[src/rtl/intt_gs_butterfly.sv]
// intt_gs_butterfly: pipelined Gentleman-Sande inverse-NTT butterfly, EVEN=(A+B) mod q, ODD=(A-B)*W mod q.
// Define INTT_HALVE_EN to scale both results by 2^-1 mod q ahead of the output register.
module intt_gs_butterfly #(
  parameter int DATA_W  = 16,
  parameter int MUL_LAT = 4,
  parameter int TAG_W   = 8
) (
  input  logic              clk,
  input  logic              reset,
  input  logic [DATA_W-1:0] q,
  input  logic              in_valid,
  input  logic [DATA_W-1:0] in_a,
  input  logic [DATA_W-1:0] in_b,
  input  logic [DATA_W-1:0] in_w,
  input  logic [TAG_W-1:0]  in_tag,
  output logic              out_valid,
  output logic [DATA_W-1:0] out_even,
  output logic [DATA_W-1:0] out_odd,
  output logic [TAG_W-1:0]  out_tag,
  output logic              busy
);
  localparam int CNT_W = $clog2(MUL_LAT + 4);

  logic [DATA_W:0]   sum_wide;
  logic [DATA_W-1:0] sum0;
  logic [DATA_W-1:0] diff0;

  always_comb begin
    sum_wide = {1'b0, in_a} + {1'b0, in_b};
    if (sum_wide >= {1'b0, q}) sum_wide = sum_wide - {1'b0, q};
    sum0  = sum_wide[DATA_W-1:0];
    diff0 = in_a - in_b;
    if (in_a < in_b) diff0 = diff0 + q;
  end

  logic [DATA_W-1:0] s1_sum, s1_diff, s1_w;
  logic [TAG_W-1:0]  s1_tag;
  logic              s1_valid;

  always_ff @(posedge clk or posedge reset) begin
    if (reset) begin
      s1_sum   <= '0;
      s1_diff  <= '0;
      s1_w     <= '0;
      s1_tag   <= '0;
      s1_valid <= 1'b0;
    end else begin
      s1_sum   <= sum0;
      s1_diff  <= diff0;
      s1_w     <= in_w;
      s1_tag   <= in_tag;
      s1_valid <= in_valid;
    end
  end

  // Modular product stands in for the shared ModMult: formed in its first stage, then delayed to MUL_LAT.
  logic [2*DATA_W-1:0] prod;
  logic [DATA_W-1:0]   mul_res;
  assign prod    = {{DATA_W{1'b0}}, s1_diff} * {{DATA_W{1'b0}}, s1_w};
  assign mul_res = DATA_W'(prod % {{DATA_W{1'b0}}, q});

  logic [DATA_W-1:0] mul_pipe [MUL_LAT];
  logic [DATA_W-1:0] sum_pipe [MUL_LAT];
  logic [TAG_W-1:0]  tag_pipe [MUL_LAT];
  logic [MUL_LAT-1:0] vld_pipe;

  always_ff @(posedge clk or posedge reset) begin
    if (reset) begin
      for (int i = 0; i < MUL_LAT; i++) begin
        mul_pipe[i] <= '0;
        sum_pipe[i] <= '0;
        tag_pipe[i] <= '0;
      end
      vld_pipe <= '0;
    end else begin
      mul_pipe[0] <= mul_res;
      sum_pipe[0] <= s1_sum;
      tag_pipe[0] <= s1_tag;
      vld_pipe[0] <= s1_valid;
      for (int i = 1; i < MUL_LAT; i++) begin
        mul_pipe[i] <= mul_pipe[i-1];
        sum_pipe[i] <= sum_pipe[i-1];
        tag_pipe[i] <= tag_pipe[i-1];
        vld_pipe[i] <= vld_pipe[i-1];
      end
    end
  end

`ifdef INTT_HALVE_EN
  function automatic logic [DATA_W-1:0] halve(input logic [DATA_W-1:0] x, input logic [DATA_W-1:0] m);
    logic [DATA_W:0] t;
    t = x[0] ? ({1'b0, x} + {1'b0, m}) : {1'b0, x};
    return DATA_W'(t >> 1);
  endfunction
`endif

  logic [DATA_W-1:0] even_fin, odd_fin;

  always_comb begin
`ifdef INTT_HALVE_EN
    even_fin = halve(sum_pipe[MUL_LAT-1], q);
    odd_fin  = halve(mul_pipe[MUL_LAT-1], q);
`else
    even_fin = sum_pipe[MUL_LAT-1];
    odd_fin  = mul_pipe[MUL_LAT-1];
`endif
  end

  always_ff @(posedge clk or posedge reset) begin
    if (reset) begin
      out_valid <= 1'b0;
      out_even  <= '0;
      out_odd   <= '0;
      out_tag   <= '0;
    end else begin
      out_valid <= vld_pipe[MUL_LAT-1];
      if (vld_pipe[MUL_LAT-1]) begin
        out_even <= even_fin;
        out_odd  <= odd_fin;
        out_tag  <= tag_pipe[MUL_LAT-1];
      end
    end
  end

  logic [CNT_W-1:0] in_flight;

  always_ff @(posedge clk or posedge reset) begin
    if (reset)                      in_flight <= '0;
    else if (in_valid && !out_valid) in_flight <= in_flight + CNT_W'(1);
    else if (!in_valid && out_valid) in_flight <= in_flight - CNT_W'(1);
  end

  assign busy = (in_flight != '0);
endmodule
[config.mk]
export PLATFORM = asap7
export DESIGN_NAME = intt_gs_butterfly
export DESIGN_NICKNAME = d
export VERILOG_FILES = /design/src/rtl/intt_gs_butterfly.sv
export SDC_FILE = /design/constraint.sdc
export NUM_CORES = 2
export LEC_CHECK = 0
export ABC_CLOCK_PERIOD_IN_PS = 35420
export BUFFER_PORTS_ARGS = -buffer_cell BUFx2_ASAP7_75t_R
export CAP_MARGIN = 30
export CORE_MARGIN = 1
export CORE_UTILIZATION = 40
export CORNER = WC
export CTS_BUF_LIST = BUFx4_ASAP7_75t_R
export DETAILED_ROUTE_END_ITERATION = 16
export PLACE_DENSITY = 0.54
export SETUP_SLACK_MARGIN = 50.0
export SYNTH_ARGS = -nofsm -noshare
export SYNTH_HDL_FRONTEND = slang
export SYNTH_SLANG_ARGS = --single-unit
[constraint.sdc]
# times in ps, capacitances in fF
create_clock -name clk -period 35420 [get_ports clk]
set_clock_uncertainty 10 [all_clocks]
set_input_delay 10626 -clock clk [delete_from_list [all_inputs] [get_ports clk]]
set_output_delay 10626 -clock clk [all_outputs]
set_load 5 [all_outputs]
==> results_dict.tcl <==
set metrics [dict create \
    slew_headroom 0.1065 \
    status "completed" \
    finalInstanceArea_sq_um 954.9 \
    cp_slowest_stage_delay_ps 141 \
    grt_start_max_net_pins 85 \
    yosys.area.top_type_share 0.1681 \
    num-nets-final 8181 \
    end_kind "flop" \
    crit_arrival_ps 24964 \
    synth_cells 7736 \
    fin_crit_ps 24862 \
    clock.fmax_ghz 0.04022 \
    syn_to_final_growth_pct 0.6145 \
    first_global_vias 63240 \
    wl_m3_um 12880 \
    placed_cell_area_sq_um 947.2 \
    yosysWarningCount 1 \
    clk_pin_slew_ps 28 \
    ys.flop_type "DFFASRHQNx1" \
    antenna_left 0 \
    grt_overflow 0 \
    ioPinCount 117 \
    cts_buffer_depth 3 \
    critPathMaxFanout 36 \
    crit_path_start_kind "input port" \
    drive_above_1_share 0.4535 \
    rsz0062_at_grt "false" \
    setup_viol 0 \
    core-area_sq_mm 0.002365 \
    hold_viol_final 0 \
    diodes 0 \
    worstMarginPinSlew_ps 285.9 \
    dieArea_sq_mm 0.002571 \
    via_per_inst 8.614 \
    place_congestion 0.6138 \
    fill_cells 11950 \
    timing.setup.tns_ps 0 \
    clk_latency_ps 150 \
    ys_types 71 \
    fin_cells 8351 \
    cts_setup_buffers 0 \
    final-max-slew-violation-count 0 \
    fin_crit_sh 0.7019 \
    die_w_um 50.71 \
    place_hpwl_um 20590 \
    drc 0 \
    port_buffers 116 \
    yosys.area.top_type "XNOR2x2" \
    synthArstFlopShare 1.000 \
    synth_area_sq_um 949.0 \
    wl_um 25970 \
    cts_resized 0 \
    wire_per_inst_um 3.110 \
    cts_tree "built" \
    ys_seq_area_frac 0.1059 \
    placed_cells 8267 \
    worstSetupPathType "in -> reg" \
    start_util 0.4014 \
    crit_slowest_cell "AO21x2" \
    cap_violations 0 \
    whs_ps 44.51 \
    rows 180 \
    yosys_register_bits 265 \
    firstDrtPassIters 5 \
    synth.area.top_cells "XNOR2x2, DFFASRHQNx1, FAx1, MAJx2, OA21x2" \
    cts_root_buffer "BUFx4" \
    grt_usage 0.1168 \
    cts_htree_levels 2 \
    syn_area_per_cell_sq_um 0.1227 \
    cp_common_cell "XNOR2x2" \
    cp.required_ps 35522 \
    cts_buffers 47 \
    wl_m4_um 2519 \
    dieHeight_um 50.71 \
    grt_pass1_wl_um 37760 \
    cts.sinks 265 \
    drt-m2-wl_um 10010 \
    holdBufCountCts 0 \
    hp-class "reg -> reg" \
    drt_iter0_markers 1526 \
    vias 71940 \
]
[final cells by class]
cell class                      instances  area (sq um)  share of cell area
Sequential cell                       265         100.5              0.1052
Tie cell                              265         11.59             0.01214
Tap cell                              451         13.15             0.01377
Clock inverter                         22         1.385            0.001451
Clock buffer                           62         6.328            0.006627
Timing Repair Buffer                  226         18.49             0.01936
Inverter                              813         36.29             0.03800
Multi-Input combinational cell       6247         767.2              0.8034
[worst max-delay path, delay by kind of cell]
family,cells,cell delay [ps]
fa+ha+maj,27,1487
buf+inv,11,478
simple gates,82,5342
xor+xnor,27,1522
compound gates,97,5369
[cells in the mapped netlist (all sizes together) (43+ instances only)]
library cell,n
AND2,478
AND3,272
AND4,124
AND5,54
AO21,438
AO211,58
AO22,43
AO221,64
AO31,43
AO32,45
AOI21,159
AOI211,53
BUF,410
DFFASRHQN,265
FA,241
INV,813
MAJ,368
NAND2,453
NAND3,96
NOR2,454
NOR3,43
OA21,441
OA211,139
OA31,65
OAI21,155
OR2,238
OR3,255
OR4,91
XNOR2,1037
XOR2,186
[layout by cell type, fill, tap and decap left out, types with 164 or more instances in the layout]
cell type and instances:
XNOR2x2 995, OR2x2 222, OA21x2 441, INVx1 792, DFFASRHQNx1 265, XOR2x2 185
FAx1 241, BUFx2 164, TIEHIx1 265, NOR2x1 453, AND3x1 243, AND2x2 453
MAJx2 364, AO21x1 392, NAND2x1 428, OR3x1 238
[metrics by stage]
stage,util,setup WS (ps)
final,0.4038,10559
after floorplan,-,12214
after global routing,0.4038,10180
after detailed placement,0.4006,10588
after global placement,0.4006,10738
after CTS,0.4038,10715
[state kept, by name, indices dropped and copies added (netlist names), 8 cells and up]
name	flops
mul_pipe	48
sum_pipe	48
tag_pipe	32
even_fin	16
odd_fin	16
out_even	16
out_odd	16
s1_diff	16
s1_sum	16
s1_w	16
out_tag	8
s1_tag	8
[cell families (layout without fill, tap and decap cells)]
| group | count (synthesis) | in the layout | synth area share |
|---|---|---|---|
| AOI/OAI and AO/OA | 1816 | 1816 | 0.2351 |
| xor gates and xnor gates | 1223 | 1223 | 0.2073 |
| adders and majority gates | 609 | 609 | 0.1028 |
| buffers and inverters | 1223 | 1123 | 0.08574 |
| DFF | 265 | 265 | 0.1059 |
| other | 1 | 265 | 0.00004609 |
| and+or+nand+nor | 2599 | 2599 | 0.2632 |
[final timing paths]
kind	startpoint	slack [ps]	end	cells after the start
max	q[12]	10559	mul_pipe[52]	244
min	sum_pipe[39]	45	sum_pipe[23]	1
max reg2reg	s1_w[14]	20192	mul_pipe[52]	255
min reg2reg	sum_pipe[39]	45	sum_pipe[23]	1
max in group asynchronous	reset	24513	mul_pipe[61]	4
min in group asynchronous	reset	10503	vld_pipe[2]	2
[metal layers]
layer | share of wire | up-vias | GRT usage
M1 | - | 25830 | -
M2 | 0.39 | 41530 | 0.2785
M3 | 0.50 | 4212 | 0.2457
M4 | 0.097 | 360 | 0.02505
M5 | 0.022 | 2 | 0.01546
M6 | 0.00015 | 0 | 0
M7 | 0 | - | 0
Power is left out: the tool's default activity adds up to more than one toggle a clock period on the data nets, which glitch-free logic cannot reach.
